<file path="src/rtl/regfile_port_ctrl.sv">
`default_nettype none
// +--------------------------------------------------------------------------+
// | regfile_port_ctrl: write-buffered, forwarding port controller for a 32x32 |
// | register array.                                        Revision: 1.0      |
// +--------------------------------------------------------------------------+
module regfile_port_ctrl #(
  parameter int WBUF_DEPTH = 2,
  parameter bit ZERO_R0    = 1'b1
) (
  input  logic        clk,
  input  logic        rst_n,
  input  logic        wr_valid,
  output logic        wr_ready,
  input  logic [4:0]  wr_addr,
  input  logic [31:0] wr_data,
  input  logic        rd_valid,
  output logic        rd_ready,
  input  logic [4:0]  rd_addr_a,
  input  logic [4:0]  rd_addr_b,
  output logic        rsp_valid,
  input  logic        rsp_ready,
  output logic [31:0] rsp_data_a,
  output logic [31:0] rsp_data_b,
  output logic [31:0] write_sl,
  output logic [31:0] wdata,
  output logic [31:0] select_a,
  output logic [31:0] select_b,
  input  logic [31:0] outA,
  input  logic [31:0] outB
);
  localparam int CNT_W = $clog2(WBUF_DEPTH + 1);

  logic [4:0]       addr_q [WBUF_DEPTH];
  logic [4:0]       addr_d [WBUF_DEPTH];
  logic [31:0]      data_q [WBUF_DEPTH];
  logic [31:0]      data_d [WBUF_DEPTH];
  logic [CNT_W-1:0] count_q, count_d, wr_idx;
  logic             rsp_valid_q, rsp_valid_d;
  logic [31:0]      rsp_a_q, rsp_a_d, rsp_b_q, rsp_b_d;
  logic [31:0]      fwd_a, fwd_b;
  logic             push, pop, rd_fire;

  function automatic logic [31:0] onehot(input logic [4:0] a);
    onehot = 32'd1 << a;
  endfunction

  assign wr_ready = (count_q < CNT_W'(WBUF_DEPTH));
  assign pop      = (count_q != '0);
  assign push     = wr_valid && wr_ready;
  assign rd_ready = !rsp_valid_q || rsp_ready;
  assign rd_fire  = rd_valid && rd_ready;
  assign wr_idx   = pop ? (count_q - {{(CNT_W-1){1'b0}}, 1'b1}) : count_q;

  // Entry 0 is always the head, so it is the one driving the array.
  assign write_sl = (pop && !(ZERO_R0 && addr_q[0] == 5'd0)) ? onehot(addr_q[0]) : '0;
  assign wdata    = data_q[0];
  assign select_a = (rst_n && rd_fire) ? onehot(rd_addr_a) : '0;
  assign select_b = (rst_n && rd_fire) ? onehot(rd_addr_b) : '0;

  assign rsp_valid  = rsp_valid_q;
  assign rsp_data_a = rsp_a_q;
  assign rsp_data_b = rsp_b_q;

  // Ascending scan: a later (younger) match overrides an older one.
  always_comb begin
    fwd_a = outA;
    fwd_b = outB;
    for (int i = 0; i < WBUF_DEPTH; i++) begin
      if (CNT_W'(i) < count_q) begin
        if (addr_q[i] == rd_addr_a) fwd_a = data_q[i];
        if (addr_q[i] == rd_addr_b) fwd_b = data_q[i];
      end
    end
    if (ZERO_R0 && rd_addr_a == 5'd0) fwd_a = '0;
    if (ZERO_R0 && rd_addr_b == 5'd0) fwd_b = '0;
  end

  always_comb begin
    for (int i = 0; i < WBUF_DEPTH; i++) begin
      addr_d[i] = addr_q[i];
      data_d[i] = data_q[i];
    end
    if (pop) begin
      for (int i = 0; i < WBUF_DEPTH - 1; i++) begin
        addr_d[i] = addr_q[i+1];
        data_d[i] = data_q[i+1];
      end
    end
    for (int i = 0; i < WBUF_DEPTH; i++) begin
      if (push && CNT_W'(i) == wr_idx) begin
        addr_d[i] = wr_addr;
        data_d[i] = wr_data;
      end
    end
    count_d = count_q + {{(CNT_W-1){1'b0}}, push} - {{(CNT_W-1){1'b0}}, pop};
  end

  always_comb begin
    rsp_valid_d = rsp_valid_q;
    rsp_a_d     = rsp_a_q;
    rsp_b_d     = rsp_b_q;
    if (rd_fire) begin
      rsp_valid_d = 1'b1;
      rsp_a_d     = fwd_a;
      rsp_b_d     = fwd_b;
    end else if (rsp_ready) begin
      rsp_valid_d = 1'b0;
    end
  end

  always_ff @(posedge clk or negedge rst_n) begin
    if (!rst_n) begin
      count_q     <= '0;
      rsp_valid_q <= 1'b0;
      rsp_a_q     <= '0;
      rsp_b_q     <= '0;
      for (int i = 0; i < WBUF_DEPTH; i++) begin
        addr_q[i] <= '0;
        data_q[i] <= '0;
      end
    end else begin
      count_q     <= count_d;
      rsp_valid_q <= rsp_valid_d;
      rsp_a_q     <= rsp_a_d;
      rsp_b_q     <= rsp_b_d;
      for (int i = 0; i < WBUF_DEPTH; i++) begin
        addr_q[i] <= addr_d[i];
        data_q[i] <= data_d[i];
      end
    end
  end

endmodule
`default_nettype wire

</file>
<file path="config.mk">
export PLATFORM = ihp-sg13g2
export DESIGN_NAME = regfile_port_ctrl
export DESIGN_NICKNAME = d
export VERILOG_FILES = /design/src/rtl/regfile_port_ctrl.sv
export SDC_FILE = /design/constraint.sdc
export NUM_CORES = 1
export LEC_CHECK = 0
export BUFFER_PORTS_ARGS = -buffer_cell sg13g2_buf_2
export CORE_MARGIN = 17
export CORE_UTILIZATION = 40
export DETAILED_ROUTE_END_ITERATION = 16
export GPL_TIMING_DRIVEN = 0
export PLACE_DENSITY = 0.74
export RECOVER_POWER = 25
export SKIP_CTS_REPAIR_TIMING = 1
export SLEW_MARGIN = 15
export SYNTH_ARGS = -nofsm -noshare
export SYNTH_HDL_FRONTEND = slang
export SYNTH_SLANG_ARGS = --single-unit
export TNS_END_PERCENT = 5
</file>
<file path="constraint.sdc">
create_clock -name clk -period 1 [get_ports clk]
set_input_delay 0.1 -clock clk [delete_from_list [all_inputs] [get_ports clk]]
set_output_delay 0.1 -clock clk [all_outputs]
set_load 0.02 [all_outputs]
</file>
<file path="ihp-sg13g2_excerpts/config.mk">
# From ihp-sg13g2/config.mk (excerpt)
# A value set with ?= is a default, which the design's own settings replace.
export DONT_USE_CELLS += \
sg13g2_lgcp_1 \
sg13g2_sighold \
sg13g2_slgcp_1 \
sg13g2_dfrbp_2
export IO_PLACER_V ?= Metal2
export IO_PLACER_H ?= Metal3
export CORE_MARGIN ?= 17.5
export PLACE_DENSITY ?= 0.65
export MIN_ROUTING_LAYER    ?= Metal2
export MAX_ROUTING_LAYER    ?= Metal5
</file>
<file path="ihp-sg13g2_excerpts/tech.lef">
# From ihp-sg13g2/lef/sg13g2_tech.lef (excerpt)
LAYER Metal2
  TYPE ROUTING ;
  DIRECTION VERTICAL ;
  PITCH 0.48 ;
  WIDTH 0.20 ;
END Metal2
LAYER Metal3
  TYPE ROUTING ;
  DIRECTION HORIZONTAL ;
  PITCH 0.42 ;
  WIDTH 0.20 ;
END Metal3
LAYER Metal4
  TYPE ROUTING ;
  DIRECTION VERTICAL ;
  PITCH 0.48 ;
  WIDTH 0.20 ;
END Metal4
LAYER Metal5
  TYPE ROUTING ;
  DIRECTION HORIZONTAL ;
  PITCH 0.42 ;
  WIDTH 0.20 ;
END Metal5
# From ihp-sg13g2/lef/sg13g2_stdcell.lef (excerpt)
SITE CoreSite
  CLASS CORE ;
  SIZE 0.48 BY 3.78 ;
END CoreSite
</file>
<file path="ihp-sg13g2_excerpts/setRC.tcl">
# From ihp-sg13g2/setRC.tcl (excerpt)
# kohm/um and pF/um, for estimates until the routed wires are extracted.
set_layer_rc -layer Metal2 -resistance 2.53519E-03 -capacitance 1.69121E-04
set_layer_rc -layer Metal3 -resistance 1.54329E-03 -capacitance 1.82832E-04
set_layer_rc -layer Metal4 -resistance 6.31424E-04 -capacitance 1.66454E-04
set_layer_rc -layer Metal5 -resistance 6.84051E-04 -capacitance 8.57431E-05
set_wire_rc -signal -resistance 2.07259E-03 -capacitance 1.73072E-04
set_wire_rc -clock -resistance 2.48603E-03 -capacitance 1.44812E-04
</file>
<file path="ihp-sg13g2_excerpts/cells.lib">
/* Parts of the Liberty data used for synthesis and timing (excerpt, values as in the source). It
   holds, for a selection of cell families, the type with the most instances after synthesis of the
   first run. Some cells of the worst setup path after synthesis of the first run are included.
   Delay tables are given for some arcs of that path. Further tables are examples, with their first
   few index points only. Other cells, attributes and tables are omitted. */
/* ihp-sg13g2/lib/sg13g2_stdcell_typ_1p20V_25C.lib */
library (sg13g2_stdcell_typ_1p20V_25C) {
  delay_model : table_lookup;
  capacitive_load_unit (1,pf);
  leakage_power_unit : "1pW";
  time_unit : "1ns";
  voltage_unit : "1V";
  nom_temperature : 25;
  nom_voltage : 1.2;
  operating_conditions (sg13g2_stdcell_typ_1p20V_25C) {
    process : 1;
    temperature : 25;
    voltage : 1.2;
  }
  power_lut_template (POWER_7x7ds1) {
    variable_1 : input_transition_time;
    variable_2 : total_output_net_capacitance;
  }
  lu_table_template (TIMING_DELAY_7x7ds1) {
    variable_1 : input_net_transition;
    variable_2 : total_output_net_capacitance;
  }
  power_lut_template (passive_POWER_7x1ds1) {
    variable_1 : input_transition_time;
  }
  cell (sg13g2_and3_1) {
    area : 12.7008;
    pin (X) {
      direction : "output";
      function : "(A*B*C)";
      timing () {
        related_pin : "C";
        timing_sense : positive_unate;
        timing_type : combinational;
        cell_rise (TIMING_DELAY_7x7ds1) {
          index_1 ("0.0186, 0.0966, 0.174, 0.3294, 0.6408, 1.263, 2.5074");
          index_2 ("0.001, 0.0234, 0.039, 0.0648, 0.108, 0.18, 0.3");
          values ( \
            "0.102966, 0.178324, 0.22243, 0.294124, 0.413739, 0.612853, 0.944214", \
            "0.132, 0.208011, 0.252019, 0.323793, 0.443281, 0.642261, 0.973695", \
            "0.152779, 0.230248, 0.274508, 0.346346, 0.466001, 0.665074, 0.997022", \
            "0.18448, 0.264937, 0.309197, 0.381143, 0.500783, 0.699853, 1.03113", \
            "0.230182, 0.31692, 0.361601, 0.433694, 0.553215, 0.752401, 1.08406", \
            "0.288852, 0.39, 0.4359, 0.508476, 0.62829, 0.827051, 1.15799", \
            "0.366046, 0.489932, 0.541633, 0.617824, 0.73948, 0.938305, 1.27002" \
          );
        }
      }
    }
    pin (A) {
      direction : "input";
      capacitance : 0.00253572;
    }
    pin (B) {
      direction : "input";
      capacitance : 0.00251441;
    }
    pin (C) {
      direction : "input";
      capacitance : 0.00252248;
    }
  }
  cell (sg13g2_dfrbpq_1) {
    area : 48.9888;
    cell_leakage_power : 510.516;
    pin (Q) {
      direction : "output";
      function : "IQ";
    }
    pin (CLK) {
      direction : "input";
      capacitance : 0.00276968;
      internal_power () {
        rise_power (passive_POWER_7x1ds1) {
          index_1 ("0.0186, 0.0966, 0.174");
          values ( \
            "0.0110468, 0.0106605, 0.0106869" \
          );
        }
      }
    }
    pin (D) {
      direction : "input";
      capacitance : 0.00141962;
    }
    pin (RESET_B) {
      direction : "input";
      capacitance : 0.00508666;
    }
    ff (IQ,IQN) {
      clear : "RESET_B'";
      clocked_on : "CLK";
      next_state : "D";
    }
  }
  cell (sg13g2_inv_1) {
    area : 5.4432;
    cell_leakage_power : 63.0032;
    pin (Y) {
      direction : "output";
      function : "!(A)";
    }
    pin (A) {
      direction : "input";
      capacitance : 0.00286745;
    }
  }
  cell (sg13g2_nand2b_2) {
    area : 14.5152;
    pin (Y) {
      direction : "output";
      function : "!(!A_N*B)";
      timing () {
        related_pin : "B";
        timing_sense : negative_unate;
        timing_type : combinational;
        cell_rise (TIMING_DELAY_7x7ds1) {
          index_1 ("0.0186, 0.0966, 0.174, 0.3294, 0.6408, 1.263, 2.5074");
          index_2 ("0.001, 0.0468, 0.078, 0.1296, 0.216, 0.36, 0.6");
          values ( \
            "0.0202435, 0.0865096, 0.129812, 0.201265, 0.320846, 0.520404, 0.852267", \
            "0.0386663, 0.129232, 0.174052, 0.245891, 0.36561, 0.564777, 0.897035", \
            "0.0476274, 0.162803, 0.213004, 0.287592, 0.407751, 0.60722, 0.939566", \
            "0.0583071, 0.215122, 0.278341, 0.36516, 0.493253, 0.695358, 1.02753", \
            "0.0696699, 0.29076, 0.37596, 0.489502, 0.644076, 0.865425, 1.2064", \
            "0.0788589, 0.387043, 0.50979, 0.664964, 0.869806, 1.14435, 1.532", \
            "0.0788599, 0.503476, 0.67855, 0.903463, 1.19085, 1.56368, 2.05773" \
          );
        }
      }
    }
    pin (A_N) {
      direction : "input";
      capacitance : 0.00219968;
    }
    pin (B) {
      direction : "input";
      capacitance : 0.00561566;
    }
  }
  cell (sg13g2_nand3_1) {
    area : 9.072;
    cell_leakage_power : 87.1848;
    pin (Y) {
      direction : "output";
      function : "!(A*B*C)";
      internal_power () {
        related_pin : "C";
        rise_power (POWER_7x7ds1) {
          index_1 ("0.0186, 0.0966, 0.174");
          index_2 ("0.001, 0.0234, 0.039");
          values ( \
            "0.00232837, 0.00234017, 0.00230095", \
            "0.00211818, 0.00223454, 0.0022288", \
            "0.00217747, 0.0021787, 0.00221017" \
          );
        }
      }
    }
    pin (A) {
      direction : "input";
      capacitance : 0.00287977;
    }
    pin (B) {
      direction : "input";
      capacitance : 0.00300949;
    }
    pin (C) {
      direction : "input";
      capacitance : 0.00297917;
    }
  }
  cell (sg13g2_nor2_1) {
    area : 7.2576;
    cell_leakage_power : 82.9235;
    pin (Y) {
      direction : "output";
      function : "!(A+B)";
    }
    pin (A) {
      direction : "input";
      capacitance : 0.00304068;
    }
    pin (B) {
      direction : "input";
      capacitance : 0.00291906;
    }
  }
  cell (sg13g2_nor4_1) {
    area : 10.8864;
    pin (Y) {
      direction : "output";
      function : "!(A+B+C+D)";
      timing () {
        related_pin : "D";
        timing_sense : negative_unate;
        timing_type : combinational;
        cell_rise (TIMING_DELAY_7x7ds1) {
          index_1 ("0.0186, 0.0966, 0.174, 0.3294, 0.6408, 1.263, 2.5074");
          index_2 ("0.001, 0.0234, 0.039, 0.0648, 0.108, 0.18, 0.3");
          values ( \
            "0.0712824, 0.340684, 0.524092, 0.827121, 1.33399, 2.17858, 3.58569", \
            "0.0957404, 0.36616, 0.550425, 0.854404, 1.36177, 2.2068, 3.61504", \
            "0.114737, 0.393262, 0.577371, 0.881373, 1.38924, 2.23396, 3.64324", \
            "0.142229, 0.450934, 0.636209, 0.939482, 1.44672, 2.29249, 3.70033", \
            "0.181979, 0.553765, 0.752806, 1.06226, 1.56895, 2.41377, 3.82111", \
            "0.239627, 0.705366, 0.941185, 1.28362, 1.81035, 2.65385, 4.05714", \
            "0.326447, 0.919395, 1.21411, 1.62979, 2.23262, 3.13332, 4.55137" \
          );
        }
      }
    }
    pin (A) {
      direction : "input";
      capacitance : 0.00298675;
    }
    pin (B) {
      direction : "input";
      capacitance : 0.003003;
    }
    pin (C) {
      direction : "input";
      capacitance : 0.00297233;
    }
    pin (D) {
      direction : "input";
      capacitance : 0.00283259;
    }
  }
}
</file>
### Word level (Yosys, flattened, before mapping)

Cells that the tools add are included.

| word-level totals | value |
|---|---|
| flip-flop bits (word level) | 141 |
| input port bits | 116 |
| logic and storage cells | 58 |
| output and inout bits | 195 |

| cells by class | value |
|---|---|
| reduce and logical (&&, ||, !) cells | 16 |
| mux-type cells | 20 |
| order comparisons | 3 |
| shifts and indexed selects | 3 |
| $add $sub $neg | 3 |
| equality and inequality tests | 5 |

Operators by type and width:

| cell | count |
|---|---|
| 32-bit 2-to-1 mux | 15 |
| 1-bit by 5-bit left shift with 32-bit output (first input constant) | 3 |
| 5-bit == test | 4 |
| 5-bit zero test | 3 |
| 5-bit 2-to-1 mux | 2 |
| 1-bit logical AND | 6 |
| 2-bit nonzero test | 3 |
| 1-bit by 2-bit < comparator with 1-bit output (first input constant) | 2 |
| 2-bit by 1-bit adder with 2-bit output | 1 |
| 1-bit by 2-bit == test with 1-bit output (first input constant) | 1 |
| 1-bit zero test | 2 |
| 2-bit zero test | 1 |
| 2-bit < comparator (second input constant) | 1 |
| 1-bit 2-to-1 mux | 2 |
| 2-bit 2-to-1 mux | 1 |
| 2-bit by 1-bit subtractor with 2-bit output | 1 |
| 2-bit by 1-bit subtractor with 2-bit output (second input constant) | 1 |
| 1-bit logical OR | 1 |

### Depth between registers and ports, before layout

Gate-level depths: netlist of the first run.

| logic depth | value |
|---|---|
| depth in word-level cells | 6 |
| mapped depth | 8 |
| depth with buffers taken out | 5 |

### Worst setup path before layout of the first run

OpenSTA, ideal clock, no wires.

| timing | value |
|---|---|
| path type | register to output |
| from | reg rsp_valid_q, in the netlist rsp_valid |
| to | out select_b[1] |
| arrival | 1046 ps |
| path slack | -146 ps |
| path buffers | 2 |
| data required time | 900 ps |
| stages on the path, launching flop included | 7 |
| path through | dfrbpq_1 nand2b_2 and3_1 buf_2 nand3b_1 buf_1 nor4_1 |

| between the ends | value |
|---|---|
| cells in the longest elaborated chain, start to end | 5 |

RTL lines:

| element | RTL line | text |
|---|---|---|
| start: declaration | 38 | `logic rsp_valid_q, rsp_valid_d;` |
| start signal: assignment | 123 | `rsp_valid_q <= rsp_valid_d;` |
| 1-bit zero test | 50 | `assign rd_ready = !rsp_valid_q \|\| rsp_ready;` |
| 1-bit logical OR | 50 |  |
| net rd_ready | 17 | `output logic rd_ready,` |
| 1-bit logical AND | 51 | `assign rd_fire = rd_valid && rd_ready;` |
| 1-bit logical AND | 58 | `assign select_b = (rst_n && rd_fire) ? onehot(rd_addr_b) : '0;` |
| 32-bit 2-to-1 mux | 58 |  |
| end: declaration | 27 | `output logic [31:0] select_b,` |

The timed path passes the listed nets, and every way through them passes these cells.

### Worst setup path in the final report of the first run

| timing | value |
|---|---|
| from | reg count_q[1] |
| to | out write_sl[9] |

| between the ends | value |
|---|---|
| cells in the longest elaborated chain, start to end | 3 |

RTL lines:

| element | RTL line | text |
|---|---|---|
| start: declaration | 37 | `logic [CNT_W-1:0] count_q, count_d, wr_idx;` |
| start signal: assignment | 122 | `count_q <= count_d;` |
| 2-bit nonzero test | 48 | `assign pop = (count_q != '0);` |
| 1-bit logical AND | 55 | `assign write_sl = (pop && !(ZERO_R0 && addr_q[0] == 5'd0)) ? onehot(addr_q[0]) : '0;` |
| 32-bit 2-to-1 mux | 55 |  |
| end: declaration | 24 | `output logic [31:0] write_sl,` |

No other way between the ends.

### The excerpt's cells in the synthesized netlist of the first run

Cells by type:

| library cell | count | area (um^2) |
|---|---|---|
| nand3_1 | 203 | 1841.6 |
| dfrbpq_1 | 104 | 5094.8 |
| nor2_1 | 60 | 435.5 |
| inv_1 | 40 | 217.7 |
| and3_1 | 6 | 76.2 |
| nor4_1 | 5 | 54.4 |
| nand2b_2 | 1 | 14.5 |
| types not in the excerpt (24) | 261 | 3003.2 |
| all cells | 680 | 10738.0 |

### Cell delays on the worst setup path before layout of the first run

OpenSTA, ideal clock, no wires.

| start of the path | value |
|---|---|
| path type | register to output |
| clock arrival at the launching flip-flop | 0.0000 ns |

Arc by arc:

| library cell | pins | edge in and out | slew at the input (ns) | output load (pF) | arc delay (ns) | output arrival (ns) |
|---|---|---|---|---|---|---|
| dfrbpq_1 | CLK->Q | rise->fall | 0.0000 | 0.0255 | 0.2048 | 0.2048 |
| nand2b_2 | B->Y | fall->rise | 0.0850 | 0.0348 | 0.1000 | 0.3049 |
| and3_1 | C->X | rise->rise | 0.0882 | 0.0027 | 0.1345 | 0.4394 |
| buf_2 | A->X | rise->rise | 0.0315 | 0.0186 | 0.0893 | 0.5286 |
| nand3b_1 | B->Y | rise->fall | 0.0496 | 0.0022 | 0.0738 | 0.6024 |
| buf_1 | A->X | fall->fall | 0.0497 | 0.0241 | 0.1231 | 0.7256 |
| nor4_1 | D->Y | fall->rise | 0.0822 | 0.0200 | 0.3204 | 1.0460 |

| end of the path | value |
|---|---|
| arrival | 1.0460 ns |
| data required time | 0.9000 ns |
| path slack | -0.1460 ns |

==> run metrics, run 1 <==
Clock Skews 0.00932 ns; Slowest cell on crit path dfrbpq_2; Hold Path Depth 3; Power, Total 12.3 mW; port bufs 303; register area 0.00510 mm^2; routed len/inst 30.9 um; IO Count 311; peak fanout along the critical path 7; sequential-to-total area share from yosys stat 47.4%; Vias 6812; RSZ-0062 raised after global routing yes; DRT Pass-1 Iters 4; syn nets 796; Required @ worst endpoint 0.90 ns; Top delay family on crit path buffers and inverters; # DRC 0; ys flop type dfrbpq_1; TritonCTS Buffers 17; routability cong. 0.589; Tapcells 0; post-synthesis cell count 680; first-pass GRT wire length 48600 um; flop and latch count out of synthesis 104; CTS tree done; worst skew pair latency 0.30 ns; cells on worst reg2reg path 10; pin count of the biggest net entering global routing 17; Hold Slack -0.00574 ns; hpwl dp 27700 um; diode count 0; Mapped Avg Cell Area 15.8 um^2; Hold Vio Cnt, Final 6; CTS Root Cell buf_8; Core Region 0.0259 mm^2; Final #Nets 1270; Yosys cell types 31; clock period minus worst slack 1.36 ns; worst setup margin -0.359 ns; endpoint class of the critical path output pin; Total Routing Usage GR 11.0%; initial antenna violation count 0; clock tree buffer depth 2; post-route antenna net violation count 0; Final setup viols 183; worst min path class primary input to register; instance count on the critical path 8; post-synth top area share 47.4%; die area 0.0391 mm^2; Buf/Inv on CP 4; Multi-input gate area 0.00437 mm^2; Routed WL 36100 um; Ys Warns 1; CP Cell Sequence or2_1, buf_8, buf_16, nor2b_2, nand3_1, buf_4, nor2_1, buf_2; maximum VDD drop 0.0144 V; pins over their fanout limit 1; Mapped Area 0.0107 mm^2; Setup Total Neg Slack -40.87 ns; Die Y 198 um; FF-to-FF setup slack -0.31 ns; CTS sink count 104; Die X 198 um; fillers 1238; Starting Density 41.4%; Max Fclk 736 MHz; Synth area leader dfrbpq_1; drt via density 5.84; Worst Path Arrival 1.26 ns; H-tree levels 4; top cells by count, synth nand3_1, dfrbpq_1, nand2_1; outcome finished with violations; row count 42; max_cap viols 0; vias in the first global route 6429; pwr/cell area 715 mW/mm^2; startpoint types register; Least-Margin Pin Slew 0.259 ns; layout cell share with drive strength beyond 1 38.9%; most frequent cell after synthesis nand3_1; P&R area growth vs syn 59.9%; grt ovf 0; Max Slew Vio Count 0; Initial DRC Count 459; CP Class register to output pin; clock-pin slew of the registers on the worst-case setup and hold paths 0.03 ns; period utilization 136%; failing checks hold timing, fanout limit, setup timing; Leak 729 nW; Slew headroom 89.7%; max incr delay on CP 0.19 ns; synth top area cells dfrbpq_1, nand3_1, buf_8, nand2_1, nor2_1
## cells in the final DEF, fill, tap and decap left out, types with 5 or more instances in the layout
master,count
buf_2,320
nand3_1,203
dfrbpq_1,99
nand2_1,71
dlygate4sd3_1,69
buf_1,64
nor2_1,54
inv_1,48
buf_8,44
buf_16,37
a22oi_1,37
buf_4,15
nor3_2,14
nand2b_1,11
and2_1,11
nor2b_1,10
xor2_1,8
nor2_2,7
nor3_1,7
and3_1,6
nor4_2,6
dfrbpq_2,5
## routing by layer
layer,up-vias,wire length (um),GRT usage (%)
Metal1,3358,-,-
Metal2,3264,19300,26.9
Metal3,186,15800,18.1
Metal4,4,969,0.0679
Metal5,-,66,0
## stage by stage
step	instance area [um^2]	hold slack, ns	worst slack, ns	util (%)	instances
6_report	17200	-0.00574	-0.359	66.3	1167
5_1_grt	17200	-0.0115	-0.463	66.3	1167
3_5_place_dp	14100	0.274	-0.621	54.3	1051
4_1_cts	14900	-0.0449	-0.651	57.5	1083
3_3_place_gp	13600	0.271	-1.37	52.4	983
2_1_floorplan	10800	0.197	-0.0834	-	680
## cell type report
class / instances / share of cell area (%)
inverter: 40 / 1.27
tie: 1 / 0.0423
clock inverter: 8 / 0.254
multi-input combinational: 465 / 25.5
sequential: 104 / 29.7
buffer: 69 / 8.10
timing repair buffer: 456 / 30.5
clock buffer: 24 / 4.66
## cells by family (layout without fill, tap and decap cells)
kind of cell	after synthesis	in the layout	share of synthesized area, %
flops	104	104	47.4
other cells	1	1	0.0676
buf+inv	110	597	13.4
compound gates	39	39	3.96
simple gates	416	416	33.8
xor+xnor	10	10	1.35
## worst min-delay path, cell delays in order
cell and delay, ns:
buf_2 0.06, nand3_1 0.04, nand3_1 0.06
## report_power, final
group | switching, mW | internal, mW
logic | 1.10 | 1.02
registers | 0.201 | 6.15
clock network | 1.29 | 2.50
total | 2.60 | 9.67
## sequential cells by signal (all words and copies together), names as in the netlist
| register | flops |
|---|---|
| addr_q | 5 |
| wdata | 32 |
| rsp_valid | 1 |
| rsp_data_a | 32 |
| rsp_data_b | 32 |
| count_q | 2 |
## final timing paths
kind                               startpoint        endpoint
min in group asynchronous               rst_n  rsp_data_a[30]
max in group asynchronous               rst_n   rsp_data_a[1]
worst min register to register  rsp_data_b[9]   rsp_data_b[9]
worst max-delay path               count_q[1]     write_sl[9]
worst min-delay path                 outB[25]  rsp_data_b[25]
worst max register to register      addr_q[8]   rsp_data_b[4]
No activity file was read; power rests on OpenSTA's default activity.
==> inputs of run 2 (changes only) <==
- CORE_UTILIZATION: 40 -> 43
- PLACE_DENSITY: 0.74 -> 0.79
==> run metrics, run 2 (same netlist as run 1, synthesis figures left out) <==
H-tree levels 4 (unchanged); Post-Place Cells 1051 (unchanged); first-pass GRT wire length 48200 um (was 48600 um); startpoint types register (unchanged); Clock Skews 0.00569 ns (was 0.00932 ns); Least-Margin Pin Slew 0.294 ns (was 0.259 ns); # DRC 0 (unchanged); sequential power share 51.6% (was 51.8%); CP Cell Sequence or2_1, buf_8, buf_16, nor2b_2, nand3_1, nor2_1, buf_2 (was or2_1, buf_8, buf_16, nor2b_2, nand3_1, buf_4, nor2_1, buf_2); peak fanout along the critical path 5 (was 7); hpwl dp 27300 um (was 27700 um); RR Endpoint rsp_data_a[15] (was rsp_data_b[4]); failing checks hold timing, fanout limit, setup timing (unchanged); Hold Path Depth 3 (unchanged); Power, Total 12.3 mW (about the same); max_cap viols 0 (unchanged); port bufs 303 (unchanged); Die X 192 um (was 198 um); logic gate share of total power 17.6% (was 17.3%); clock tree buffer depth 2 (unchanged); Setup Total Neg Slack -41.67 ns (was -40.87 ns); Slew headroom 88.3% (was 89.7%); Core Region 0.0244 mm^2 (was 0.0259 mm^2); row count 41 (was 42); drt via density 6.09 (was 5.84); cells on worst reg2reg path 9 (was 10); Clk pwr share 30.8% (was 30.9%); hold_sp wr_addr[1] (was outB[25]); Sw Pwr 2.63 mW (was 2.60 mW); clock period minus worst slack 1.39 ns (was 1.36 ns); CP Class register to output pin (unchanged); TritonCTS Buffers 17 (unchanged); switching fraction of total power 21.4% (was 21.2%); IO Count 311 (unchanged); Routed WL 37800 um (was 36100 um); grt ovf 0 (unchanged); DRT Pass-1 Iters 4 (unchanged); commonest non-fill, non-tap cell in the layout buf_2 (unchanged); period utilization 139% (was 136%); Required @ worst endpoint 0.90 ns (about the same); Power Internal 9.68 mW (was 9.67 mW); Starting Density 44.0% (was 41.4%); worst min path class primary input to register (unchanged); routability cong. 0.582 (was 0.589); RSZ-0062 raised after global routing yes (unchanged); worst skew pair latency 0.30 ns (about the same); Final #Nets 1271 (was 1270); die area 0.0369 mm^2 (was 0.0391 mm^2); FF-to-FF setup slack -0.30 ns (was -0.31 ns); fin cells 1168 (was 1167); Top delay family on crit path simple AND/OR/NAND/NOR gates (was buffers and inverters); diode count 0 (unchanged); critical path startpoint count_q[1] (unchanged); Final setup viols 183 (unchanged); worst setup margin -0.394 ns (was -0.359 ns); Max Slew Vio Count 0 (unchanged); max incr delay on CP 0.19 ns (about the same); P&R area growth vs syn 60.8% (was 59.9%); pins over their fanout limit 1 (unchanged); Max Fclk 717 MHz (was 736 MHz); Tapcells 0 (unchanged); layout cell share with drive strength beyond 1 39.8% (was 38.9%); Reg2Reg Launch Point rsp_valid (was addr_q[8]); CTS sink count 104 (unchanged); maximum VDD drop 0.00940 V (was 0.0144 V); CTS Root Cell buf_8 (unchanged); endpoint class of the critical path output pin (unchanged); Worst Path Arrival 1.29 ns (was 1.26 ns); pin count of the biggest net entering global routing 17 (unchanged); Vias 7115 (was 6812); vias in the first global route 6499 (was 6429); initial antenna violation count 0 (unchanged); outcome finished with violations (unchanged); Initial DRC Count 483 (was 459); pwr/cell area 714 mW/mm^2 (was 715 mW/mm^2); clock-pin slew of the registers on the worst-case setup and hold paths 0.03 ns (about the same); CTS tree done (unchanged); Hold Vio Cnt, Final 2 (was 6); Total Routing Usage GR 11.7% (was 11.0%); Hold Slack -0.00484 ns (was -0.00574 ns); Die Y 192 um (was 198 um); Buf/Inv on CP 3 (was 4); most frequent cells in the layout buf_2, nand3_1, dfrbpq_1 (unchanged); Leak 630 nW (was 729 nW); Slowest cell on crit path dfrbpq_2 (unchanged); routed len/inst 32.3 um (was 30.9 um); Endpoint, Worst Hold addr_q[6] (was rsp_data_b[25]); post-route antenna net violation count 0 (unchanged)
## run 2: cell count changes in the layout (fill, tap and decap cells not counted), moves of 3 or more
cell and change:
nor3_1 -3, buf_4 +3, nor3_2 +3, dlygate4sd3_1 +4, buf_1 -4, buf_8 +3, buf_2 -3
## run 2: worst register-to-register path, delay by kind of cell (launching register included)
kind | cells | stage delay, ns
buf+inv | 4 | 0.52
simple gates | 4 | 0.38
flops | 1 | 0.19
compound gates | 1 | 0.09
## run 2: power groups by stage
stage,clock network (mW),registers [mW],logic (mW)
global placement,0,6.38,1.65
floorplan,0,6.60,0.653
CTS,3.81,6.34,1.76
finish,3.80,6.36,2.17
global route,3.98,6.39,2.30
detailed placement,0,6.38,1.75
## run 2: worst max-delay path by stage
stage	end	slack (ns)	cells after the start
floorplan	rsp_data_b[10]	-0.08	8
global placement	select_b[4]	-1.48	6
detailed placement	rsp_data_b[30]	-0.60	10
CTS	rsp_data_b[26]	-0.62	10
global route	write_sl[11]	-0.49	7
finish	write_sl[11]	-0.39	7
## run 2: through the flow
stage / setup slack (ns) / utilization, % / area (um^2) / hold WS, ns
global placement: -1.48 / 55.6 / 13600 / 0.272
CTS: -0.620 / 61.1 / 14900 / -0.0272
floorplan: -0.0834 / - / 10800 / 0.197
global route: -0.493 / 70.8 / 17300 / -0.00169
finish: -0.394 / 70.8 / 17300 / -0.00484
detailed placement: -0.599 / 57.6 / 14100 / 0.277
## run 2: cell type report
| class | instances | area, um^2 |
|---|---|---|
| fill | 1097 | 7140 |
| timing repair buffer | 457 | 5280 |
| sequential | 104 | 5100 |
| multi-input combinational | 465 | 4430 |
| buffer | 69 | 1380 |
| clock buffer | 24 | 800 |
| inverter | 40 | 218 |
| clock inverter | 8 | 43.5 |
| tie | 1 | 7.26 |
## run 2: routing by layer
metal / vias up / track usage, % / wire, um
Metal2: 3451 / 28.7 / 20100
Metal1: 3359 / - / -
Metal3: 301 / 18.9 / 15800
Metal5: - / 0 / 9
Metal4: 4 / 0.0846 / 1850
==> inputs of run 3 (changes only) <==
- CTS_CLUSTER_DIAMETER: unset -> 50
- SKIP_CTS_REPAIR_TIMING: 1 -> unset
==> run metrics, run 3 (same netlist as run 1, synthesis figures left out) <==
outcome finished with violations (unchanged); failing checks fanout limit, setup timing (was hold timing, fanout limit, setup timing); hold_sp outA[0] (was wr_addr[1]); drt via density 6.09 (about the same); register area 0.00510 mm^2 (about the same); clock tree buffer depth 2 (unchanged); startpoint types register (unchanged); Final #Nets 1294 (was 1271); P&R area growth vs syn 62.6% (was 60.8%); DP Area 0.0141 mm^2 (unchanged); Die Y 192 um (unchanged); Slew headroom 90.1% (was 88.3%); Max Slew Vio Count 0 (unchanged); Reg2Reg Launch Point addr_q[5] (was rsp_valid); CTS tree done (unchanged); pins over their fanout limit 1 (unchanged); TritonCTS Buffers 17 (unchanged); peak fanout along the critical path 4 (was 5); grt ovf 0 (unchanged); worst skew pair latency 0.30 ns (about the same); initial antenna violation count 0 (unchanged); pwr/cell area 706 mW/mm^2 (was 714 mW/mm^2); Die X 192 um (unchanged); Initial DRC Count 536 (was 483); endpoint class of the critical path output pin (unchanged); fillers 1061 (was 1097); Clock Skews 0.00444 ns (was 0.00569 ns); die area 0.0369 mm^2 (unchanged); period utilization 134% (was 139%); maximum VDD drop 0.00924 V (was 0.00940 V); clock period minus worst slack 1.34 ns (was 1.39 ns); Hold Vio Cnt, Final 0 (was 2); vias in the first global route 7083 (was 6499); commonest non-fill, non-tap cell in the layout buf_2 (unchanged); diode count 0 (unchanged); port bufs 303 (unchanged); hpwl dp 27300 um (unchanged); layout cell share with drive strength beyond 1 38.2% (was 39.8%); final instance area 0.0175 mm^2 (was 0.0173 mm^2); most frequent cells in the layout buf_2, nand3_1, dfrbpq_1 (unchanged); worst setup margin -0.335 ns (was -0.394 ns); CTS sink count 104 (unchanged); CTS Root Cell buf_8 (unchanged); Hold Slack 0.00702 ns (was -0.00484 ns); fin cells 1191 (was 1168); worst min path class primary input to register (unchanged); RSZ-0062 raised after global routing yes (unchanged); max_cap viols 0 (unchanged); Routed WL 38500 um (was 37800 um); Required @ worst endpoint 0.90 ns (about the same); Least-Margin Pin Slew 0.248 ns (was 0.294 ns); Starting Density 44.0% (unchanged); pin count of the biggest net entering global routing 17 (unchanged); Multi-input gate area 0.00441 mm^2 (was 0.00443 mm^2); Leak 626 nW (was 630 nW); clock-pin slew of the registers on the worst-case setup and hold paths 0.03 ns (about the same); Tapcells 0 (unchanged); routability cong. 0.582 (unchanged); routed len/inst 32.3 um (about the same); Final setup viols 189 (was 183); DRT Pass-1 Iters 7 (was 4); Core Region 0.0244 mm^2 (unchanged); Worst Path Arrival 1.24 ns (was 1.29 ns); # DRC 0 (unchanged); IO Count 311 (unchanged); Vias 7253 (was 7115); H-tree levels 4 (unchanged); Total Routing Usage GR 13.2% (was 11.7%); CP Class register to output pin (unchanged); Post-Place Cells 1051 (unchanged); row count 41 (unchanged); Max Fclk 749 MHz (was 717 MHz); first-pass GRT wire length 54600 um (was 48200 um); post-route antenna net violation count 0 (unchanged); critical path startpoint count_q[1] (unchanged)
## run 3: cell count changes in the layout (fill, tap and decap cells not counted), sizes merged
cell / delta
dlygate4sd3: +11
buf: +12
## run 3: path summary, 6_finish.rpt
check,to,slack [ns],cells past startpoint
min in group asynchronous,wdata[0],0.10,1
worst max register to register,rsp_data_a[11],-0.30,11
worst max-delay path,write_sl[6],-0.34,7
worst min register to register,rsp_data_a[11],0.31,2
worst min-delay path,rsp_data_a[0],0.007,3
max in group asynchronous,wdata[29],0.15,4
## run 3: area by class of cell
cell class                 count  share of cell area (%)
timing repair buffer         481                    31.9
buffer                        68                    7.51
clock buffer                  24                    4.58
multi-input combinational    465                    25.3
sequential                   104                    29.2
inverter                      40                    1.25
clock inverter                 8                   0.249
tie                            1                  0.0416
## run 3: worst max-delay path: stages, from the launching register on
cell      delay, ns
dfrbpq_2       0.19
or2_1          0.10
buf_8          0.09
buf_16         0.06
nor2b_2        0.12
and3_1         0.15
nor2b_2        0.13
buf_8          0.10
## run 3: per-layer routing
layer | up-vias | GRT usage [%] | wire length [um]
Metal1 | 3409 | - | -
Metal2 | 3441 | 34.0 | 19900
Metal3 | 393 | 19.5 | 15700
Metal4 | 10 | 0.810 | 2790
Metal5 | - | 0 | 65
## run 3: per-stage QoR
stage	setup slack, ns	power, mW	setup TNS, ns	util (%)
after floorplan	-0.0834	7.25	-5.04	-
after global placement	-1.48	8.03	-161.19	55.6
after detailed placement	-0.599	8.14	-75.23	57.6
after CTS	-0.335	12.2	-38.90	69.7
after global routing	-0.422	12.7	-55.96	71.6
final	-0.335	12.3	-41.12	71.6
## run 3: what timing repair did
| item | CTS | global route |
|---|---|---|
| setup endpoints to repair | 195 | 184 |
| hold endpoints to repair | 79 | 5 |
| resized for setup | 128 | 35 |
| setup buffers | 15 | 12 |
| hold buffers | 79 | 5 |
| pin swaps | 86 | 41 |
## run 3: power by group
part / internal, mW / total (mW) / switching, mW
clock network: 2.50 / 3.78 / 1.28
registers: 6.15 / 6.36 / 0.206
logic: 1.06 / 2.20 / 1.15
total: 9.70 / 12.3 / 2.63
